Note: the PDK is modified. The flow below ran on ASAP7 with modified .lib files, in which the cells' delays, pin capacitances and power were randomly rescaled. The results are therefore not those of the original ASAP7. The other PDK files (.lef, .gds, wire RC) are unchanged.

--- src/rtl/ppu_pkg.sv ---
// Shared PPU definitions: mode encoding, VRAM window and open-bus value.
// Used by vram_arbiter (optional mode-3 stall behaviour: VRAM_ARB_STALL_EN).
package ppu_pkg;

    typedef enum logic [1:0] {
        MODE_HBLANK = 2'd0,
        MODE_VBLANK = 2'd1,
        MODE_OAM    = 2'd2,
        MODE_XFER   = 2'd3
    } ppu_mode_t;

    localparam logic [15:0] VRAM_BASE = 16'h8000;
    localparam int          VRAM_AW   = 13;
    localparam logic [7:0]  OPEN_BUS  = 8'hFF;

    // True when a CPU address falls in the 8 KiB VRAM window.
    function automatic logic in_vram(input logic [15:0] a);
        return a[15:13] == VRAM_BASE[15:13];
    endfunction

endpackage

--- src/rtl/vram_arbiter.sv ---
// Shares the single-port VRAM BRAM between the PPU fetcher and the CPU bus.
// Define VRAM_ARB_STALL_EN to stall mode-3 CPU accesses instead of open-bus acking them.
module vram_arbiter
    import ppu_pkg::*;
#(
    parameter int AW = 13,
    parameter int DW = 8
) (
    input  logic          clk,
    input  logic          rst,
    input  logic [1:0]    ppu_mode,
    input  logic          ppu_req,
    input  logic [AW-1:0] ppu_a,
    output logic          ppu_gnt,
    output logic          ppu_valid,
    output logic [DW-1:0] ppu_dout,
    input  logic          cpu_req,
    input  logic          cpu_wr,
    input  logic [15:0]   cpu_a,
    input  logic [DW-1:0] cpu_din,
    output logic          cpu_ack,
    output logic [DW-1:0] cpu_dout,
    output logic [AW-1:0] ram_a,
    output logic [DW-1:0] ram_din,
    output logic          ram_we,
    input  logic [DW-1:0] ram_dout
);

    typedef enum logic [1:0] {
        S_IDLE,
        S_CPU_STALL,
        S_CPU_RESP
    } state_t;

    state_t        state_q, state_d;
    logic          ppu_inflight_q;
    logic          cpu_ack_q;
    logic [DW-1:0] ppu_dout_q;
    logic [DW-1:0] cpu_dout_q;
    logic [AW-1:0] ram_a_q;

    logic xfer, cpu_hit, cpu_elig;
    logic cpu_grant, cpu_stall, cpu_openbus, ppu_grant;

    always_comb begin
        xfer     = (ppu_mode_t'(ppu_mode) == MODE_XFER);
        cpu_hit  = in_vram(cpu_a);
        cpu_elig = !rst && cpu_req && (state_q == S_IDLE || state_q == S_CPU_STALL);
`ifdef VRAM_ARB_STALL_EN
        cpu_grant   = cpu_elig && cpu_hit && !xfer;
        cpu_stall   = cpu_elig && cpu_hit && xfer;
        cpu_openbus = cpu_elig && !cpu_hit;
`else
        cpu_grant   = cpu_elig && cpu_hit && !xfer;
        cpu_stall   = 1'b0;
        cpu_openbus = cpu_elig && !(cpu_hit && !xfer);
`endif
        ppu_grant = !rst && ppu_req && !cpu_grant;

        // CPU_RESP always falls back to IDLE: cpu_elig is false there.
        state_d = S_IDLE;
        if (cpu_grant && !cpu_wr)
            state_d = S_CPU_RESP;
        else if (cpu_stall)
            state_d = S_CPU_STALL;
    end

    always_comb begin
        ppu_gnt = ppu_grant;
        ram_we  = cpu_grant && cpu_wr;
        ram_din = cpu_grant ? cpu_din : '0;
        if (rst)
            ram_a = '0;
        else if (cpu_grant)
            ram_a = cpu_a[AW-1:0];
        else if (ppu_grant)
            ram_a = ppu_a;
        else
            ram_a = ram_a_q;
    end

    // Read data comes straight off the BRAM output register in the
    // valid/ack cycle and is held afterwards; rst squashes in-flight responses.
    always_comb begin
        ppu_valid = ppu_inflight_q && !rst;
        cpu_ack   = cpu_ack_q && !rst;
        if (rst) begin
            ppu_dout = '0;
            cpu_dout = '0;
        end else begin
            ppu_dout = ppu_inflight_q ? ram_dout : ppu_dout_q;
            cpu_dout = (state_q == S_CPU_RESP) ? ram_dout : cpu_dout_q;
        end
    end

    always_ff @(posedge clk) begin
        if (rst) begin
            state_q        <= S_IDLE;
            ppu_inflight_q <= 1'b0;
            cpu_ack_q      <= 1'b0;
            ppu_dout_q     <= '0;
            cpu_dout_q     <= '0;
            ram_a_q        <= '0;
        end else begin
            state_q        <= state_d;
            ppu_inflight_q <= ppu_grant;
            cpu_ack_q      <= cpu_grant || cpu_openbus;
            ram_a_q        <= ram_a;
            if (ppu_inflight_q)
                ppu_dout_q <= ram_dout;
            if (state_q == S_CPU_RESP)
                cpu_dout_q <= ram_dout;
            else if (cpu_openbus && !cpu_wr)
                cpu_dout_q <= DW'(OPEN_BUS);
        end
    end

endmodule

--- config.mk ---
export PLATFORM = asap7
export DESIGN_NAME = vram_arbiter
export DESIGN_NICKNAME = d
export VERILOG_FILES = /design/src/rtl/ppu_pkg.sv /design/src/rtl/vram_arbiter.sv
export SDC_FILE = /design/constraint.sdc
export NUM_CORES = 1
export LEC_CHECK = 0
export BC_NLDM_LIB_FILES = /design/modified/asap7sc7p5t_AO_RVT_FF_nldm_211120.lib /design/modified/asap7sc7p5t_INVBUF_RVT_FF_nldm_220122.lib /design/modified/asap7sc7p5t_OA_RVT_FF_nldm_211120.lib /design/modified/asap7sc7p5t_SIMPLE_RVT_FF_nldm_211120.lib /design/modified/asap7sc7p5t_SEQ_RVT_FF_nldm_220123.lib
export BUFFER_PORTS_ARGS = -buffer_cell BUFx2_ASAP7_75t_R
export CORE_MARGIN = 1.5
export CORE_UTILIZATION = 40
export CORNER = BC
export CTS_BUF_LIST = BUFx4_ASAP7_75t_R
export DETAILED_ROUTE_END_ITERATION = 10
export MAX_ROUTING_LAYER = M5
export PLACE_DENSITY = 0.7
export SLEW_MARGIN = 20
export SYNTH_ARGS = -nofsm -noshare
export SYNTH_HDL_FRONTEND = slang
export SYNTH_SLANG_ARGS = --single-unit
--- constraint.sdc ---
# times in ps, capacitances in fF
create_clock -name clk -period 272 [get_ports clk]
set_input_delay 13.6 -clock clk [delete_from_list [all_inputs] [get_ports clk]]
set_output_delay 13.6 -clock clk [all_outputs]
set_load 2 [all_outputs]
--- asap7_excerpts/config.mk ---
# From asap7/config.mk (excerpt)
# A value set with ?= is a default, which the design's own settings replace.
export DONT_USE_CELLS          = *x1p*_ASAP7* *xp*_ASAP7*
export DONT_USE_CELLS          += SDF* ICG*
export PLACE_DENSITY ?= 0.60
export MIN_ROUTING_LAYER       ?= M2
export MIN_CLK_ROUTING_LAYER   ?= M4
export MAX_ROUTING_LAYER       ?= M7
--- asap7_excerpts/tech.lef ---
# From asap7/lef/asap7_tech_1x_201209.lef (excerpt)
LAYER M2
  TYPE ROUTING ;
  DIRECTION HORIZONTAL ;
  WIDTH 0.018 ;
  PITCH 0.045 0.036 ;
END M2
LAYER M3
  TYPE ROUTING ;
  DIRECTION VERTICAL ;
  PITCH 0.036 ;
  WIDTH 0.018 ;
END M3
LAYER M4
  TYPE ROUTING ;
  DIRECTION HORIZONTAL ;
  PITCH 0.048 ;
  WIDTH 0.024 ;
END M4
LAYER M5
  TYPE ROUTING ;
  DIRECTION VERTICAL ;
  PITCH 0.048 ;
  WIDTH 0.024 ;
END M5
LAYER M6
  TYPE ROUTING ;
  DIRECTION HORIZONTAL ;
  PITCH 0.064 ;
  WIDTH 0.032 ;
END M6
LAYER M7
  TYPE ROUTING ;
  DIRECTION VERTICAL ;
  PITCH 0.064 ;
  WIDTH 0.032 ;
  TYPE ROUTING ;
  DIRECTION VERTICAL ;
END M7
# From asap7/lef/asap7sc7p5t_28_R_1x_220121a.lef (excerpt)
SITE asap7sc7p5t
  CLASS CORE ;
  SIZE 0.054 BY 0.270 ;
END asap7sc7p5t
--- asap7_excerpts/setRC.tcl ---
# From asap7/setRC.tcl (excerpt)
# Resistance in kohm and capacitance in fF, per um of wire. Final timing uses extracted values instead.
set_layer_rc -layer M2 -resistance 4.62311E-02 -capacitance 1.84542E-01
set_layer_rc -layer M3 -resistance 3.63251E-02 -capacitance 1.53955E-01
set_layer_rc -layer M4 -resistance 2.03083E-02 -capacitance 1.89434E-01
set_layer_rc -layer M5 -resistance 1.93005E-02 -capacitance 1.71593E-01
set_layer_rc -layer M6 -resistance 1.18619E-02 -capacitance 1.76146E-01
set_layer_rc -layer M7 -resistance 1.25311E-02 -capacitance 1.47030E-01
set_wire_rc -signal -resistance 3.23151E-02 -capacitance 1.73323E-01
set_wire_rc -clock -resistance 5.13971E-02 -capacitance 1.44549E-01
--- asap7_excerpts/modified/cells.lib ---
/* modified .lib: these are not the original PDK's values */
/* Excerpt of the modified library that the flow read. Cells: for some kinds of gate, the type with
   the most instances after synthesis (run 1). It also covers part of the worst setup path after
   synthesis (run 1). Some of that path's arcs have their delay table, with only the index points
   near the path's slews and loads. Further tables are examples, with their first few index points
   only. All files have the units and conditions of the first. Everything else is left out. */
/* /design/modified/asap7sc7p5t_AO_RVT_FF_nldm_211120.lib (modified) */
library (asap7sc7p5t_AO_RVT_FF_nldm_211120) {
  delay_model : table_lookup;
  capacitive_load_unit (1,ff);
  leakage_power_unit : "1pW";
  time_unit : "1ps";
  voltage_unit : "1V";
  nom_voltage : 0.77;
  lu_table_template (delay_template_7x7_x1) {
    variable_1 : input_net_transition;
    variable_2 : total_output_net_capacitance;
  }
  power_lut_template (power_template_7x7_x1) {
    variable_1 : input_transition_time;
    variable_2 : total_output_net_capacitance;
  }
  cell (AO21x1_ASAP7_75t_R) {
    area : 0.08748;
    leakage_power () {
      value : 75.4539;
    }
    pin (Y) {
      direction : output;
      function : "(A1 * A2) + (B)";
      max_capacitance : 46.08;
      timing () {
        related_pin : "A1";
        timing_sense : positive_unate;
        timing_type : combinational;
        cell_rise (delay_template_7x7_x1) {
          index_1 ("5, 10");
          index_2 ("0.72, 1.44, 2.88");
          values ( \
            "13.2899, 15.7416, 20.133", \
            "14.2362, 16.6919, 21.0775" \
          );
        }
      }
      internal_power () {
        related_pin : "B";
        when : "(!A1 * !A2)";
        rise_power (power_template_7x7_x1) {
          index_1 ("5, 10, 20");
          index_2 ("0.72, 1.44, 2.88");
          values ( \
            "0.0896854, 0.0939046, 0.0975636", \
            "0.085379, 0.0888509, 0.0926381", \
            "0.0828576, 0.0860047, 0.0900043" \
          );
        }
      }
    }
    pin (A1) {
      direction : input;
      capacitance : 0.713009;
      rise_capacitance : 0.713009;
      fall_capacitance : 0.703337;
    }
    pin (A2) {
      direction : input;
      capacitance : 0.729299;
      rise_capacitance : 0.729299;
      fall_capacitance : 0.729101;
    }
    pin (B) {
      direction : input;
      capacitance : 0.729632;
      rise_capacitance : 0.720841;
      fall_capacitance : 0.729632;
    }
  }
}
/* /design/modified/asap7sc7p5t_INVBUF_RVT_FF_nldm_220122.lib (modified) */
library (asap7sc7p5t_INVBUF_RVT_FF_nldm_211120) {
  lu_table_template (delay_template_7x7_x1) {
    variable_1 : input_net_transition;
    variable_2 : total_output_net_capacitance;
  }
  cell (BUFx6f_ASAP7_75t_R) {
    area : 0.1458;
    leakage_power () {
      value : 227.009;
    }
    pin (Y) {
      direction : output;
      function : "A";
      max_capacitance : 184.32;
      timing () {
        related_pin : "A";
        timing_sense : positive_unate;
        timing_type : combinational;
        cell_rise (delay_template_7x7_x1) {
          index_1 ("5, 10, 20, 40, 80");
          index_2 ("5.76, 11.52");
          values ( \
            "18.5448, 22.7748", \
            "20.8012, 24.9945", \
            "24.4801, 28.6916", \
            "29.5505, 33.8675", \
            "36.1869, 40.648" \
          );
        }
      }
    }
    pin (A) {
      direction : input;
      capacitance : 1.07986;
      rise_capacitance : 1.07986;
      fall_capacitance : 1.07699;
    }
  }
  cell (INVx1_ASAP7_75t_R) {
    area : 0.04374;
    leakage_power () {
      value : 18.2651;
    }
    pin (Y) {
      direction : output;
      function : "!A";
      max_capacitance : 46.08;
      timing () {
        related_pin : "A";
        timing_sense : negative_unate;
        timing_type : combinational;
        cell_fall (delay_template_7x7_x1) {
          index_1 ("10, 20");
          index_2 ("1.44, 2.88, 5.76");
          values ( \
            "8.33355, 11.9382, 18.8733", \
            "10.6682, 15.0768, 22.3117" \
          );
        }
      }
    }
    pin (A) {
      direction : input;
      capacitance : 0.64953;
      rise_capacitance : 0.649494;
      fall_capacitance : 0.64953;
    }
  }
}
/* /design/modified/asap7sc7p5t_OA_RVT_FF_nldm_211120.lib (modified) */
library (asap7sc7p5t_OA_RVT_FF_nldm_211120) {
  lu_table_template (delay_template_7x7_x1) {
    variable_1 : input_net_transition;
    variable_2 : total_output_net_capacitance;
  }
  power_lut_template (power_template_7x7_x1) {
    variable_1 : input_transition_time;
    variable_2 : total_output_net_capacitance;
  }
  cell (OA211x2_ASAP7_75t_R) {
    area : 0.11664;
    leakage_power () {
      value : 85.6986;
    }
    pin (Y) {
      direction : output;
      function : "(A1 * B * C) + (A2 * B * C)";
      max_capacitance : 92.16;
      timing () {
        related_pin : "A1";
        timing_sense : positive_unate;
        timing_type : combinational;
        cell_rise (delay_template_7x7_x1) {
          index_1 ("5, 10, 20");
          index_2 ("1.44, 2.88");
          values ( \
            "27.877, 32.0306", \
            "29.9213, 33.9372", \
            "33.8574, 37.9708" \
          );
        }
      }
      internal_power () {
        related_pin : "C";
        when : "(!A1 * A2 * B)";
        rise_power (power_template_7x7_x1) {
          index_1 ("5, 10");
          index_2 ("1.44, 2.88");
          values ( \
            "0.183822, 0.188627", \
            "0.182117, 0.18676" \
          );
        }
      }
    }
    pin (A1) {
      direction : input;
      capacitance : 0.524931;
      rise_capacitance : 0.52054;
      fall_capacitance : 0.524931;
    }
    pin (A2) {
      direction : input;
      capacitance : 0.553306;
      rise_capacitance : 0.552965;
      fall_capacitance : 0.553306;
    }
    pin (B) {
      direction : input;
      capacitance : 0.423906;
      rise_capacitance : 0.423906;
      fall_capacitance : 0.417382;
    }
    pin (C) {
      direction : input;
      capacitance : 0.433843;
      rise_capacitance : 0.433843;
      fall_capacitance : 0.425968;
    }
  }
}
/* /design/modified/asap7sc7p5t_SIMPLE_RVT_FF_nldm_211120.lib (modified) */
library (asap7sc7p5t_SIMPLE_RVT_FF_nldm_250407) {
  lu_table_template (delay_template_7x7) {
    variable_1 : input_net_transition;
    variable_2 : total_output_net_capacitance;
  }
  cell (AND2x2_ASAP7_75t_R) {
    area : 0.08748;
    cell_leakage_power : 79.5089;
    leakage_power () {
      value : 79.5089;
    }
    pin (Y) {
      direction : output;
      function : "(A * B)";
      max_capacitance : 92.16;
      timing () {
        related_pin : "B";
        timing_sense : positive_unate;
        timing_type : combinational;
        cell_rise (delay_template_7x7) {
          index_1 ("10, 20");
          index_2 ("1.44, 2.88");
          values ( \
            "19.0488, 22.0244", \
            "22.2221, 25.1961" \
          );
        }
      }
    }
    pin (A) {
      direction : input;
      capacitance : 0.599459;
      rise_capacitance : 0.599459;
      fall_capacitance : 0.58749;
    }
    pin (B) {
      direction : input;
      capacitance : 0.611632;
      rise_capacitance : 0.610707;
      fall_capacitance : 0.611632;
    }
  }
  cell (NAND2x1_ASAP7_75t_R) {
    area : 0.08748;
    cell_leakage_power : 37.9719;
    leakage_power () {
      value : 37.9719;
    }
    pin (Y) {
      direction : output;
      function : "(!A) + (!B)";
      max_capacitance : 46.08;
      timing () {
        related_pin : "A";
        timing_sense : negative_unate;
        timing_type : combinational;
        cell_rise (delay_template_7x7) {
          index_1 ("5, 10, 20");
          index_2 ("0.72, 1.44, 2.88");
          values ( \
            "8.06514, 10.1475, 14.1953", \
            "9.76974, 11.8645, 15.9399", \
            "12.7861, 15.2785, 19.5146" \
          );
        }
      }
    }
    pin (A) {
      direction : input;
      capacitance : 1.01424;
      rise_capacitance : 1.01424;
      fall_capacitance : 0.982591;
    }
    pin (B) {
      direction : input;
      capacitance : 1.01572;
      rise_capacitance : 1.0142;
      fall_capacitance : 1.01572;
    }
  }
  cell (NOR2x1_ASAP7_75t_R) {
    area : 0.08748;
    cell_leakage_power : 25.6888;
    leakage_power () {
      value : 25.6888;
    }
    pin (Y) {
      direction : output;
      function : "(!A * !B)";
      max_capacitance : 46.08;
    }
    pin (A) {
      direction : input;
      capacitance : 1.24196;
      rise_capacitance : 1.20013;
      fall_capacitance : 1.24196;
    }
    pin (B) {
      direction : input;
      capacitance : 1.25878;
      rise_capacitance : 1.25878;
      fall_capacitance : 1.25654;
    }
  }
  cell (NOR2x2_ASAP7_75t_R) {
    area : 0.1458;
    pin (Y) {
      direction : output;
      function : "(!A * !B)";
      max_capacitance : 92.16;
      timing () {
        related_pin : "A";
        timing_sense : negative_unate;
        timing_type : combinational;
        cell_rise (delay_template_7x7) {
          index_1 ("20, 40, 80");
          index_2 ("1.44, 2.88");
          values ( \
            "15.9084, 19.8704", \
            "19.3657, 24.2362", \
            "23.4727, 29.9552" \
          );
        }
      }
    }
    pin (A) {
      direction : input;
      capacitance : 2.40347;
      rise_capacitance : 2.32421;
      fall_capacitance : 2.40347;
    }
    pin (B) {
      direction : input;
      capacitance : 2.5383;
      rise_capacitance : 2.5383;
      fall_capacitance : 2.53349;
    }
  }
  cell (OR3x1_ASAP7_75t_R) {
    area : 0.08748;
    cell_leakage_power : 42.956;
    leakage_power () {
      value : 42.956;
    }
    pin (Y) {
      direction : output;
      function : "(A) + (B) + (C)";
      max_capacitance : 46.08;
    }
    pin (A) {
      direction : input;
      capacitance : 0.784434;
      rise_capacitance : 0.784434;
      fall_capacitance : 0.78296;
    }
    pin (B) {
      direction : input;
      capacitance : 0.735824;
      rise_capacitance : 0.721752;
      fall_capacitance : 0.735824;
    }
    pin (C) {
      direction : input;
      capacitance : 0.775522;
      rise_capacitance : 0.759796;
      fall_capacitance : 0.775522;
    }
  }
  cell (OR3x2_ASAP7_75t_R) {
    area : 0.10206;
    pin (Y) {
      direction : output;
      function : "(A) + (B) + (C)";
      max_capacitance : 92.16;
      timing () {
        related_pin : "A";
        timing_sense : positive_unate;
        timing_type : combinational;
        cell_fall (delay_template_7x7) {
          index_1 ("20, 40");
          index_2 ("5.76, 11.52");
          values ( \
            "39.9432, 49.1347", \
            "46.3798, 55.5754" \
          );
        }
      }
    }
    pin (A) {
      direction : input;
      capacitance : 0.785485;
      rise_capacitance : 0.785485;
      fall_capacitance : 0.784243;
    }
    pin (B) {
      direction : input;
      capacitance : 0.735761;
      rise_capacitance : 0.72155;
      fall_capacitance : 0.735761;
    }
    pin (C) {
      direction : input;
      capacitance : 0.77209;
      rise_capacitance : 0.756442;
      fall_capacitance : 0.77209;
    }
  }
}
/* /design/modified/asap7sc7p5t_SEQ_RVT_FF_nldm_220123.lib (modified) */
library (asap7sc7p5t_SEQ_RVT_FF_nldm_220123) {
  lu_table_template (delay_template_7x7) {
    variable_1 : input_net_transition;
    variable_2 : total_output_net_capacitance;
  }
  power_lut_template (passive_power_template_7x1) {
    variable_1 : input_transition_time;
  }
  cell (DFFHQNx1_ASAP7_75t_R) {
    area : 0.2916;
    leakage_power () {
      value : 72.335;
    }
    pin (QN) {
      direction : output;
      function : "IQN";
      max_capacitance : 46.08;
      timing () {
        related_pin : "CLK";
        timing_sense : non_unate;
        timing_type : rising_edge;
        cell_rise (delay_template_7x7) {
          index_1 ("5, 10");
          index_2 ("0.72, 1.44, 2.88");
          values ( \
            "54.3454, 59.7088, 68.478", \
            "56.8778, 62.1771, 70.9562" \
          );
        }
      }
    }
    pin (CLK) {
      direction : input;
      capacitance : 0.605532;
      rise_capacitance : 0.600241;
      fall_capacitance : 0.605532;
      internal_power () {
        when : "(!D * !QN)";
        fall_power (passive_power_template_7x1) {
          index_1 ("5, 10, 20");
          values ( \
            "0.868626, 0.861615, 0.855374" \
          );
        }
      }
    }
    pin (D) {
      direction : input;
      capacitance : 0.720766;
      rise_capacitance : 0.720766;
      fall_capacitance : 0.718337;
    }
    ff (IQN,IQNN) {
      clocked_on : "CLK";
      next_state : "!D";
    }
  }
}
Results with the modified .lib:
After elaboration in Yosys (flattened, before gate mapping)
Index checks and enable logic that the tools add are counted.

Register bits after elaboration: 33. Bits of input ports: 52. Output and inout port bits: 41.

Equality and inequality tests: 4. Muxes and demuxes: 11. Reductions and logical operators: 22.

Operator list (count): 8-bit two-way mux (7); 13-bit two-way mux (3); 1-bit logical AND (13); 1-bit logical NOT (5); 2-bit == test, second input constant (2); 3-bit == test, second input constant (1); 2-bit by 1-bit == test with 1-bit output, second input constant (1); 2-bit logical NOT (1); 1-bit logical OR (2); 2-bit two-way mux (1); 2-bit nonzero test (1).

Logic depth before layout (Yosys ltp)
Gate-level depths: netlist (run 1).

Depth in word-level cells: 10. Gate-level depth with buffers: 6.

Worst setup path before layout (run 1)
No wires, ideal clock.

Kind: register to register. Start point: register state_q[1]. End point: register state_q[1]. Setup time: 24.4 ps. Arrival time: 204.5 ps. Data required time: 247.6 ps. Setup slack: 43.0 ps. Stages on the path, launching flop included: 7. Period minus slack after synthesis: 229.0 ps. Cell sequence: DFFHQNx1 INVx1 OR3x2 NOR2x2 BUFx6f BUFx6f AND2x2.

Cells in the longest elaborated chain, start to end: 7. Elaborated cells between the ends (all ways): 8. Those cells by class: eq/ne (1); mux (1); reduce/logical (6).

Ends and longest elaborated chain: start, declared (RTL line vram_arbiter.sv:35) `state_t state_q, state_d;`; start signal, assigned (RTL line vram_arbiter.sv:105) `state_q <= state_d;`; 2-bit by 1-bit == test with 1-bit output or 2-bit logical NOT (tied branches) (RTL line vram_arbiter.sv:48) `cpu_elig = !rst && cpu_req && (state_q == S_IDLE || state_q == S_CPU_STALL);`; 1-bit logical OR * (RTL line vram_arbiter.sv:48); 1-bit logical AND * (RTL line vram_arbiter.sv:48); 1-bit logical AND * (2 in a row) (RTL line vram_arbiter.sv:54) `cpu_grant = cpu_elig && cpu_hit && !xfer;`; 1-bit logical AND * (RTL line vram_arbiter.sv:62) `if (cpu_grant && !cpu_wr)`; 2-bit two-way mux * (RTL line vram_arbiter.sv:62).

Every way passes the cells marked *; elsewhere a longest branch is shown, timed or not. A chain may end at the register's enable or synchronous reset.

Worst setup path after layout (run 1)
Start point: register state_q[1]. End point: output ram_a[1].

Cells in the longest elaborated chain, start to end: 10. Elaborated cells between the ends (all ways): 11. Those cells by class: eq/ne (1); mux (3); reduce/logical (7).

Ends and longest elaborated chain: 2-bit by 1-bit == test with 1-bit output or 2-bit logical NOT (tied branches) (RTL line vram_arbiter.sv:48); 1-bit logical OR * (RTL line vram_arbiter.sv:48); 1-bit logical AND * (RTL line vram_arbiter.sv:48); 1-bit logical AND * (2 in a row) (RTL line vram_arbiter.sv:54); 1-bit logical NOT (RTL line vram_arbiter.sv:58) `ppu_grant = !rst && ppu_req && !cpu_grant;`; 1-bit logical AND (RTL line vram_arbiter.sv:58); 13-bit two-way mux (RTL line vram_arbiter.sv:76) `else if (ppu_grant)`; 13-bit two-way mux * (RTL line vram_arbiter.sv:74) `else if (cpu_grant)`; 13-bit two-way mux * (RTL line vram_arbiter.sv:72) `if (rst)`; end, declared (RTL line vram_arbiter.sv:23) `output logic [AW-1:0] ram_a,`.

Marks and branches as above.

Use of the excerpt's cells after synthesis (run 1)
Instances and area: AO21x1 (count 34, area of all instances 2.974 um2); DFFHQNx1 (count 32, area of all instances 9.331 um2); OA211x2 (count 26, area of all instances 3.033 um2); AND2x2 (count 22, area of all instances 1.925 um2); NOR2x1 (count 20, area of all instances 1.750 um2); INVx1 (count 14, area of all instances 0.612 um2); OR3x1 (count 7, area of all instances 0.612 um2); NAND2x1 (count 6, area of all instances 0.525 um2); BUFx6f (count 5, area of all instances 0.729 um2); NOR2x2 (count 2, area of all instances 0.292 um2); OR3x2 (count 1, area of all instances 0.102 um2); other types (9) (count 30, area of all instances 3.018 um2); total (count 199, area of all instances 24.903 um2).

Worst setup path after synthesis (run 1), arc by arc
No wires, ideal clock.

Kind: register to register. Launch clock arrival: 0.0 ps.

Arcs: DFFHQNx1 (pins CLK -> QN, transitions rise -> rise, input slew 0.0 ps, load capacitance 0.65 fF, cell delay 51.3 ps, arrival at the output 51.3 ps); INVx1 (pins A -> Y, transitions rise -> fall, input slew 19.5 ps, load capacitance 4.87 fF, cell delay 19.9 ps, arrival at the output 71.2 ps); OR3x2 (pins A -> Y, transitions fall -> fall, input slew 28.4 ps, load capacitance 8.19 fF, cell delay 46.5 ps, arrival at the output 117.7 ps); NOR2x2 (pins A -> Y, transitions fall -> rise, input slew 31.4 ps, load capacitance 1.96 fF, cell delay 19.5 ps, arrival at the output 137.2 ps); BUFx6f (pins A -> Y, transitions rise -> rise, input slew 23.5 ps, load capacitance 6.32 fF, cell delay 25.8 ps, arrival at the output 163.0 ps); BUFx6f (pins A -> Y, transitions rise -> rise, input slew 14.6 ps, load capacitance 6.11 fF, cell delay 22.7 ps, arrival at the output 185.7 ps); AND2x2 (pins B -> Y, transitions rise -> rise, input slew 13.9 ps, load capacitance 0.72 fF, cell delay 18.8 ps, arrival at the output 204.5 ps).

Arrival time: 204.5 ps. Data required time: 247.6 ps. Setup slack: 43.0 ps.

Results with the modified .lib:
==> results by group, run 1 <==
Route
  • Wire length on M2: 235 um
  • Final ANT Viol Nets: 0
  • Avg WL per Cell: 1.73 um
  • Pre-antenna DRT Iters: 2
  • DR WL M3: 295 um
  • Iter 0 DRT Violations: 36
  • M4 wire length: 70 um
  • Top layer in use: M5
  • Via/cell ratio: 5.94
  • Final WL: 664 um
  • DRC viols: 0
  • Via Count: 2275

Layout
  • Layout area overhead: 50.5%
  • Ant. Diodes: 0
  • Share of cells above drive strength 1: 63.3%
  • Commonest non-fill, non-tap cell in the layout: BUFx2
  • # nets final: 378
  • Most frequent cells in the layout: 105 x BUFx2, 34 x AO21x1, 32 x DFFHQNx1

CTS
  • Maximum clock insertion buffer count: 2
  • CTS root buf: BUFx4
  • Worst-Skew Late Latency: 59 ps
  • H-tree levels: 2
  • CTS tree: done
  • Cts bufs inserted: 5
  • Num Clock Sinks: 32
  • Clock transition at path regs: 25 ps

Placement
  • Final HPWL DP: 476 um
  • Count of input and output buffers: 92
  • Placement Setup Slack: 19.3 ps
  • RD Place Congestion: 0.568

Global routing
  • Pin count of the biggest net entering global routing: 30
  • Overflow after GRT: 0
  • Vias in the first global route: 2186
  • First-pass GRT wire length: 1.03 mm
  • Total GRT Usage: 8.70%

STA
  • Pins Over Slew Limit: 0
  • Hold_ws: 0.927 ps
  • Actual slew at the worst max-slew pin: 91.3 ps
  • F_max: 3240 MHz
  • Final WS setup: -36.3 ps
  • Period utilization: 113%
  • Headroom to the max-slew limit: 71.5%
  • Final hold violations: 0
  • Final min period: 308 ps
  • Unrepaired setup endpoints after global routing: true
  • Final Setup Violations: 23
  • Clk_skew: 2.71 ps

Floorplanning
  • DIE WIDTH: 10.9 um
  • Area of the core: 59.2 um2
  • Site Rows: 28
  • # IOs: 93
  • Die ar.: 119 um2
  • Die height: 10.9 um
  • Starting density of the core: 42.1%

Yosys
  • Sequential-to-total area share from yosys stat: 37.5%
  • Yosys warnings: 1
  • Syn_nets: 251
  • Syn avg cell area: 0.125 um2
  • Synth Instances: 199
  • Post-Syn Area: 24.9 um2
  • Netlist cell types: 20
  • Seq cells post-synth: 32

Critical path
  • Worst path most repeated cell: BUFx6f
  • Critical Path Sink Type: primary output
  • Reg-to-Reg Start: state_q[1]$_SDFF_PP0_
  • CP max FO: 5
  • Crit Path Category: flop to primary output
  • Slowest CP cell: DFFHQNx1
  • Crit path cell chain: INVx1 -> OR3x2 -> BUFx6f -> OR3x4 -> OA211x2 -> BUFx6f
  • Crit path launch: state_q[1]$_SDFF_PP0_
  • Startpoint Class: flop
  • Critical Path Max Stage Delay: 62 ps
  • Worst EP required: 258 ps
  • Crit path arrival time: 295 ps

Power
  • Total Power: 451 uW
  • Leak Pwr: 0.0200 uW
  • Power Density: 12000 mW/mm2
  • Max IR drop VDD: 2440 uV

Status
  • Outcome: finished with violations
  • Failing checks: setup timing

Worst hold path
  • Hold wc startpoint: cpu_a[2]
  • Worst Hold Class: input pin to flop

Run
  • Max cap viols: 0
## cells in the mapped netlist
cell | n | share of area, %
NOR2x1 | 20 | 7.0
OR3x4 | 1 | 0.53
AO21x1 | 34 | 12
NOR2x2 | 2 | 1.2
BUFx4f | 4 | 1.9
INVx1 | 14 | 2.5
OA211x2 | 26 | 12
INVx2 | 1 | 0.23
OR3x2 | 1 | 0.41
BUFx3 | 2 | 0.70
OA21x2 | 8 | 3.3
BUFx6f | 5 | 2.9
OR3x1 | 7 | 2.5
OR4x2 | 1 | 0.47
DFFHQNx1 | 32 | 37
BUFx12f | 1 | 1.1
AND2x2 | 22 | 7.7
BUFx2 | 4 | 1.2
NAND2x1 | 6 | 2.1
AND3x1 | 8 | 2.8
## routing by layer
layer | GRT usage (%) | vias up
M1 | - | 932
M2 | 12.5 | 1153
M3 | 12.4 | 135
M4 | 3.62 | 55
M5 | 4.57 | 0
M6 | - | 0
M7 | - | -
## metrics by stage
stage	cell area (um2)	TNS [ps]	cells	utilization, %
6_report	37.5	-437	383	63.3
5_1_grt	37.5	-709	383	63.3
4_1_cts	37.2	-462	382	62.8
3_5_place_dp	32.2	0	340	54.3
3_3_place_gp	32.2	0	340	54.3
2_1_floorplan	24.9	0	199	-
## report_power, final
part	switching (uW)	internal (uW)
sequential	4.80	226
combinational	46.7	56.1
clock	69.3	47.8
## critical path: cells and delay by family, from the launching register on
family | cells | cell delay (ps)
buffers and inverters | 3 | 58
DFF | 1 | 62
and+or+nand+nor | 2 | 74
AOI/OAI and AO/OA | 1 | 40
## area by class of cell
| cell class | instances | area, um2 |
|---|---|---|
| clock buffers | 5 | 0.510 |
| clock inverters | 3 | 0.204 |
| fillers | 340 | 21.7 |
| inverters | 15 | 0.671 |
| multi-input cells | 136 | 13.6 |
| flip-flops and latches | 32 | 9.33 |
| well taps | 56 | 1.63 |
| repair buffers | 136 | 11.6 |
## state kept, by name, indices dropped and copies added, names as in the netlist
| name | cells |
|---|---|
| cpu_dout_q | 8 |
| cpu_ack_q | 1 |
| ram_a_q | 13 |
| ppu_inflight_q | 1 |
| state_q | 1 |
| ppu_dout_q | 8 |
## cell families after synthesis
kind of cell | Yosys count | synth area share (%)
DFF | 32 | 37.5
AOI/OAI and AO/OA | 68 | 27.4
and+or+nand+nor | 68 | 24.7
buffers and inverters | 31 | 10.4
## repair_timing
item / 4_1_cts / 5_1_grt
hold endpoints to repair: 22 / 1
hold buffers: 27 / 1
setup buffers: 5 / 0
setup endpoints to repair: 23 / 31
gates cloned: 2 / 0
pin swaps: 12 / 6
gates resized for setup: 43 / 4
## worst paths after layout
kind	end	slack (ps)	depth (start not counted)
max	ram_a[1]	-36	6
min	ram_a_q[2]$_SDFF_PP0_	0.9	4
max reg2reg	state_q[1]$_SDFF_PP0_	36	7
min reg2reg	ppu_dout_q[0]$_DFF_P_	81	2
Power figures use the tool's default switching activity.
==> run 2, diff against run 1 <==
--- a/config.mk
+++ b/config.mk
@@ -7,13 +7,15 @@
 export LEC_CHECK = 0
 export BC_NLDM_LIB_FILES = /design/modified/asap7sc7p5t_AO_RVT_FF_nldm_211120.lib /design/modified/asap7sc7p5t_INVBUF_RVT_FF_nldm_220122.lib /design/modified/asap7sc7p5t_OA_RVT_FF_nldm_211120.lib /design/modified/asap7sc7p5t_SIMPLE_RVT_FF_nldm_211120.lib /design/modified/asap7sc7p5t_SEQ_RVT_FF_nldm_220123.lib
 export BUFFER_PORTS_ARGS = -buffer_cell BUFx2_ASAP7_75t_R
-export CORE_MARGIN = 1.5
-export CORE_UTILIZATION = 40
+export CELL_PAD_IN_SITES_DETAIL_PLACEMENT = 1
+export CELL_PAD_IN_SITES_GLOBAL_PLACEMENT = 1
+export CORE_MARGIN = 1.2
+export CORE_UTILIZATION = 36
 export CORNER = BC
 export CTS_BUF_LIST = BUFx4_ASAP7_75t_R
 export DETAILED_ROUTE_END_ITERATION = 10
 export MAX_ROUTING_LAYER = M5
-export PLACE_DENSITY = 0.7
+export PLACE_DENSITY = 0.83
 export SLEW_MARGIN = 20
 export SYNTH_ARGS = -nofsm -noshare
 export SYNTH_HDL_FRONTEND = slang
Results with the modified .lib:
==> run 2 against run 1 <==
Compared with the run above:
- the run still ends with setup timing unresolved
- core utilization fell by 8.9 points
- global-route usage rose by 1.4 points
- non-clock buffer count fell by 3
- register-to-register slack got worse by 4 ps
- sequential power barely moved
- worst setup slack barely moved
- wire length rose by 8.7%
- sequential cell count did not move
- sequential share of layout area rose by 0.75 points
- clock-buffer cell count did not move
- via count barely moved
- design area fell by 2.9%
- critical endpoint is now ram_a[11]
- largest power group unchanged
- highest routed layer unchanged
==> results by group, run 2 (synthesized netlist as in run 1, its figures left out) <==
Placement
  • Placement Setup Slack: 21.7 ps (+2.42 ps)
  • Placed insts: 343 (+0.88%)
  • RD Place Congestion: 0.580 (+2.2%)
  • Count of input and output buffers: 92 (unchanged)
  • Final HPWL DP: 508 um (+6.6%)

Critical path
  • Reg2reg setup slack: 32 ps (-4 ps)
  • Worst EP required: 258 ps (about the same)
  • Reg-to-Reg Start: state_q[1]$_SDFF_PP0_
  • Crit Path Category: flop to primary output
  • Critical Path Sink Type: primary output
  • Crit path arrival time: 295 ps (about the same)
  • Startpoint Class: flop
  • Reg2reg end: ram_a_q[11]$_SDFF_PP0_
  • FF-to-FF path depth: 6 (-1)
  • CP max FO: 8 (+3)

CTS
  • Clock transition at path regs: 23 ps (-2 ps)
  • H-tree levels: 2 (unchanged)
  • Num Clock Sinks: 32 (unchanged)
  • Maximum clock insertion buffer count: 2 (unchanged)
  • CTS root buf: BUFx4
  • Cts bufs inserted: 5 (unchanged)
  • Worst-Skew Late Latency: 58 ps (about the same)
  • CTS tree: done

Route
  • DRC viols: 0 (unchanged)
  • Pre-antenna DRT Iters: 4 (+2)
  • Wire length on M2: 263 um (+12%)
  • DR WL M3: 345 um (+17%)
  • Final WL: 722 um (+8.7%)
  • Final ANT Viol Nets: 0 (unchanged)
  • Avg WL per Cell: 1.89 um (+8.7%)
  • Iter 0 DRT Violations: 42 (+17%)
  • Via/cell ratio: 5.95 (about the same)
  • M4 wire length: 59 um (-16%)
  • Via Count: 2277 (+0.088%)

STA
  • Final min period: 308 ps (-0.0399 ps)
  • Clk_skew: 2.18 ps (-0.531 ps)
  • Headroom to the max-slew limit: 69.8% (-1.7 points)
  • Pins Over Slew Limit: 0 (unchanged)
  • Period utilization: 113% (about the same)
  • Actual slew at the worst max-slew pin: 96.8 ps (+5.48 ps)
  • F_max: 3240 MHz (about the same)
  • Final Setup Violations: 23 (unchanged)
  • Final WS setup: -36.2 ps (+0.0399 ps)
  • Final hold violations: 0 (unchanged)
  • Unrepaired setup endpoints after global routing: true

Global routing
  • Pin count of the biggest net entering global routing: 32 (+6.7%)
  • GRT busiest layer: M3
  • First-pass GRT wire length: 1.11 mm (+7.8%)
  • Overflow after GRT: 0 (unchanged)
  • Total GRT Usage: 10.1% (+1.4 points)
  • Vias in the first global route: 2359 (+7.9%)
  • M4 GRT Util: 3.55% (-0.073 points)
  • M3 usage in global routing: 16.1% (+3.7 points)
  • M2 usage in global routing: 14.5% (+1.9 points)

Layout
  • Share of cells above drive strength 1: 62.8% (-0.45 points)
  • Top reg by flops: ram_a_q
  • Layout area overhead: 46.1%
  • Max reg flops: 13 (unchanged)
  • Top flop regs: ram_a_q: 13 flops, cpu_dout_q: 8 flops, ppu_dout_q: 8 flops
  • Fin cells: 383 (unchanged)
  • Ant. Diodes: 0 (unchanged)
  • Fillers: 538 (+58%)
  • Most frequent cells in the layout: 104 x BUFx2, 34 x AO21x1, 32 x DFFHQNx1
  • Commonest non-fill, non-tap cell in the layout: BUFx2
  • # nets final: 375 (-0.79%)

Status
  • Outcome: finished with violations
  • Failing checks: setup timing

Floorplanning
  • Site Rows: 30 (+7.1%)
  • # IOs: 93 (unchanged)
  • Starting density of the core: 37.2% (-4.9 points)
  • Area of the core: 66.9 um2 (+13%)
  • Die ar.: 115 um2 (-3.2%)
  • Die height: 10.7 um (-1.6%)
  • DIE WIDTH: 10.7 um (-1.6%)

Run
  • Max cap viols: 0 (unchanged)

Worst hold path
  • Hold wc startpoint: ram_dout[0]
  • WHS Endpoint: ppu_dout_q[0]$_DFF_P_
  • Worst Hold Class: input pin to flop
  • Hold Path Stages: 3 (-1)

Power
  • Leak Pwr: 0.0187 uW (-6.5%)
  • Total Power: 444 uW (-1.5%)
  • Power Density: 12200 mW/mm2 (+1.5%)
  • Max IR drop VDD: 2900 uV (+19%)
[run 2: report_power, final]
| part | internal (uW) | switching, uW |
|---|---|---|
| Combinational | 56.4 | 47.2 |
| Clock | 45.9 | 63.7 |
| Sequential | 226 | 4.89 |
[run 2: how the worst max path moves through the flow]
stage	cells after the start	start	endpoint	slack [ps]
final	6	state_q[1]$_SDFF_PP0_	ram_a[11]	-36
after global routing	6	state_q[1]$_SDFF_PP0_	ram_a[11]	-46
after CTS	6	state_q[1]$_SDFF_PP0_	ram_a[5]	-33
after detailed placement	6	state_q[1]$_SDFF_PP0_	ram_a[4]	22
after global placement	6	state_q[1]$_SDFF_PP0_	ram_a[10]	24
after floorplan	6	state_q[1]$_SDFF_PP0_	state_q[1]$_SDFF_PP0_	43
[run 2: per-layer routing]
metal  vias to the layer above  share of wire, %
M5                           0               7.5
M3                         140                48
M7                           -                 0
M2                        1157                36
M1                         925                 -
M6                           0                 0
M4                          55               8.2
[run 2: layout make-up]
class	count	area, um2	share of cell area, %
multi-input combinational	136	13.0	35.8
clock buffer	5	0.510	1.40
timing repair buffer	133	11.0	30.1
clock inverter	2	0.117	0.321
inverter	15	0.671	1.84
tap	60	1.75	4.81
sequential	32	9.33	25.7
[run 2: what timing repair did]
action / 4_1_cts / 5_1_grt
pin swaps: 2 / 8
gates resized for setup: 22 / 1
endpoints found under the hold margin: 22 / 0
setup endpoints to repair: 23 / 31
setup buffers: 7 / 3
hold buffers: 23 / 0
[run 2: critical path, stage by stage, from the launching register on]
cell	delay, ps
DFFHQNx1	61
INVx1	11
OR3x2	42
BUFx3	30
OR3x1	25
OA211x2	43
BUFx6f	22
[run 2: stage by stage]
step	cell area [um2]	TNS, ps	utilization (%)	hold slack [ps]
6_report	36.4	-645	54.4	1.69
5_1_grt	36.4	-958	54.4	0.830
4_1_cts	36.1	-642	53.9	0.670
3_5_place_dp	32.3	0	48.2	33.0
3_3_place_gp	32.3	0	48.2	32.5
2_1_floorplan	24.9	0	-	13.3
==> run 3, diff against run 2 <==
--- a/config.mk
+++ b/config.mk
@@ -9,7 +9,7 @@
 export BUFFER_PORTS_ARGS = -buffer_cell BUFx2_ASAP7_75t_R
 export CELL_PAD_IN_SITES_DETAIL_PLACEMENT = 1
 export CELL_PAD_IN_SITES_GLOBAL_PLACEMENT = 1
-export CORE_MARGIN = 1.2
+export CORE_MARGIN = 1
 export CORE_UTILIZATION = 36
 export CORNER = BC
 export CTS_BUF_LIST = BUFx4_ASAP7_75t_R
Results with the modified .lib:
==> run 3 against run 2 <==
Compared with the run above:
- largest power group unchanged
- the flow still finishes with violations (setup timing)
- largest cell class unchanged
- clock power rose by 8%
- sequential power barely moved
- wire length is 0.28% lower
==> results by group, run 3 (synthesized netlist as in run 1, its figures left out) <==
STA
  • Actual slew at the worst max-slew pin: 91.4 ps (-5.31 ps)
  • Final Setup Violations: 29 (+26%)
  • F_max: 3290 MHz (+1.3%)
  • Period utilization: 112% (-1.4 points)
  • Pins Over Slew Limit: 0 (unchanged)
  • Unrepaired setup endpoints after global routing: true
  • Headroom to the max-slew limit: 71.4% (+1.7 points)
  • Clk_skew: 2.42 ps (+0.236 ps)
  • Final min period: 304 ps (-3.83 ps)
  • Final hold violations: 0 (unchanged)
  • Final WS setup: -32.4 ps (+3.83 ps)
  • Post-Route Setup TNS: -554 ps (+91.6 ps)

Critical path
  • Buf/Inv on CP: 3 (unchanged)
  • Critical Path Sink Type: primary output
  • Slowest CP cell: DFFHQNx1
  • Startpoint Class: flop
  • Setup crit end: ram_a[7]
  • Crit path arrival time: 291 ps (-4 ps)
  • Reg2reg end: ram_a_q[1]$_SDFF_PP0_
  • Crit Path Category: flop to primary output
  • Top cell family by delay on the critical path: simple AND/OR/NAND/NOR gates
  • Reg2reg setup slack: 19 ps (-13 ps)
  • CP max FO: 7 (-1)
  • Worst path depth: 6 (unchanged)
  • Critical Path Max Stage Delay: 63 ps (about the same)
  • Crit path launch: state_q[1]$_SDFF_PP0_
  • Worst path most repeated cell: BUFx6f
  • FF-to-FF path depth: 7 (+1)
  • Reg-to-Reg Start: state_q[1]$_SDFF_PP0_
  • Worst EP required: 258 ps (about the same)
  • Crit path cell chain: INVx1 -> OR3x2 -> BUFx6f -> OR3x1 -> OA211x2 -> BUFx6f

Route
  • Iter 0 DRT Violations: 23 (-45%)
  • Pre-antenna DRT Iters: 2 (-2)
  • Via Count: 2397 (+5.3%)
  • M4 wire length: 68 um (+15%)
  • Wire length on M2: 261 um (-0.76%)
  • Via/cell ratio: 5.99 (+0.80%)
  • DRC viols: 0 (unchanged)
  • Final WL: 720 um (-0.28%)
  • Final ANT Viol Nets: 0 (unchanged)
  • DR WL M3: 346 um (+0.29%)
  • Avg WL per Cell: 1.80 um (-4.5%)
  • Top layer in use: M5

Status
  • Failing checks: setup timing
  • Outcome: finished with violations

Power
  • Leak Pwr: 0.0200 uW (+7.0%)
  • Power Density: 12100 mW/mm2 (-0.89%)
  • Max IR drop VDD: 2610 uV (-9.9%)

Worst hold path
  • Worst Hold Class: input pin to flop

Layout
  • Multi-input logic area: 13.0 um2 (unchanged)
  • Fin cells: 400 (+4.4%)
  • Share of cells above drive strength 1: 64.7% (+1.9 points)
  • Ant. Diodes: 0 (unchanged)
  • Commonest non-fill, non-tap cell in the layout: BUFx2
  • Storage cell area: 9.33 um2 (unchanged)
  • # nets final: 391 (+4.3%)
  • Post-route cell area: 37.9 um2 (+4.2%)
  • Fillers: 525 (-2.4%)
  • Layout area overhead: 52.3%
  • Most frequent cells in the layout: 102 x BUFx2, 34 x AO21x1, 32 x DFFHQNx1, 32 x BUFx3, 26 x OA211x2
  • Top flop regs: ram_a_q: 13 flops, cpu_dout_q: 8 flops, ppu_dout_q: 8 flops
  • Top reg by flops: ram_a_q
  • Max reg flops: 13 (unchanged)

CTS
  • H-tree levels: 2 (unchanged)
  • CTS root buf: BUFx4
  • CTS tree: done
  • Num Clock Sinks: 32 (unchanged)
  • Worst-Skew Late Latency: 60 ps (about the same)
  • Maximum clock insertion buffer count: 2 (unchanged)
  • Cts bufs inserted: 5 (unchanged)
  • Clock transition at path regs: 25 ps (+2 ps)

Global routing
  • Vias in the first global route: 2438 (+3.3%)
  • Pin count of the biggest net entering global routing: 29 (-9.4%)
  • Overflow after GRT: 0 (unchanged)
  • Total GRT Usage: 10.4% (+0.23 points)
  • First-pass GRT wire length: 1.11 mm (-0.63%)

Floorplanning
  • Die height: 10.3 um (-3.7%)
  • Die ar.: 106 um2 (-7.3%)
  • DIE WIDTH: 10.3 um (-3.7%)
  • Site Rows: 30 (unchanged)
  • # IOs: 93 (unchanged)
  • Starting density of the core: 37.2% (unchanged)
  • Area of the core: 66.9 um2 (unchanged)

Placement
  • Placed insts: 342 (-0.29%)
  • Count of input and output buffers: 92 (unchanged)
  • Placed inst area: 32.3 um2 (about the same)
  • RD Place Congestion: 0.585 (+0.79%)
  • Final HPWL DP: 483 um (-4.8%)
  • Placement Setup Slack: 22.1 ps (+0.410 ps)

Run
  • Max cap viols: 0 (unchanged)
## run 3: cell types whose count changed in the layout (fill, tap and decap cells not counted), sizes merged
cell and delta:
BUF +16, INV +1
## run 3: metal layers
| layer | up-vias | global-route usage, % |
|---|---|---|
| M7 | - | - |
| M6 | 0 | - |
| M5 | 0 | 4.01 |
| M4 | 55 | 3.85 |
| M3 | 142 | 16.0 |
| M2 | 1242 | 15.1 |
| M1 | 958 | - |
## run 3: worst min-delay path by stage
stage,from,end,slack (ps),depth (start not counted)
global placement,cpu_a[3],ram_a_q[3]$_SDFF_PP0_,33,2
global route,cpu_a[2],ram_a_q[2]$_SDFF_PP0_,0.7,4
detailed placement,cpu_a[3],ram_a_q[3]$_SDFF_PP0_,33,2
floorplan,cpu_a[0],ram_a_q[0]$_SDFF_PP0_,13,1
CTS,cpu_a[12],ram_a_q[12]$_SDFF_PP0_,0.01,4
finish,cpu_a[2],ram_a_q[2]$_SDFF_PP0_,1,4
## run 3: area by class of cell
cell class,count,share of cell area [%]
Clock buffer,5,1.35
Timing Repair Buffer,149,32.8
Inverter,15,1.77
Tap cell,60,4.61
Multi-Input combinational cell,136,34.4
Sequential cell,32,24.6
Clock inverter,3,0.538
## run 3: where the power goes
group	internal (uW)	switching [uW]
registers	226	4.90
logic	60.3	48.1
clock network	47.8	71.5
total	334	125
## run 3: metrics by stage
step	hold slack, ps	total power (uW)	utilization [%]
2_1_floorplan	13.3	296	-
3_3_place_gp	32.6	327	48.2
3_5_place_dp	33.0	327	48.2
4_1_cts	0.0122	457	55.2
5_1_grt	0.725	470	56.7
6_report	1.21	459	56.7
## run 3: worst reg2reg max path: stages, from the launching register on
cell	delay, ps
DFFHQNx1	63
INVx1	11
OR3x2	38
NOR2x2	34
BUFx3	30
BUFx3	18
BUFx3	18
OA211x2	28
## run 3: timing repair
action                     4_1_cts  5_1_grt
pin swaps                        5        7
setup buffers                    8       10
hold buffers                    31        0
setup endpoints to repair       30       31
gates resized for setup         35        1
hold endpoints to repair        22        0
cloned                           1        2
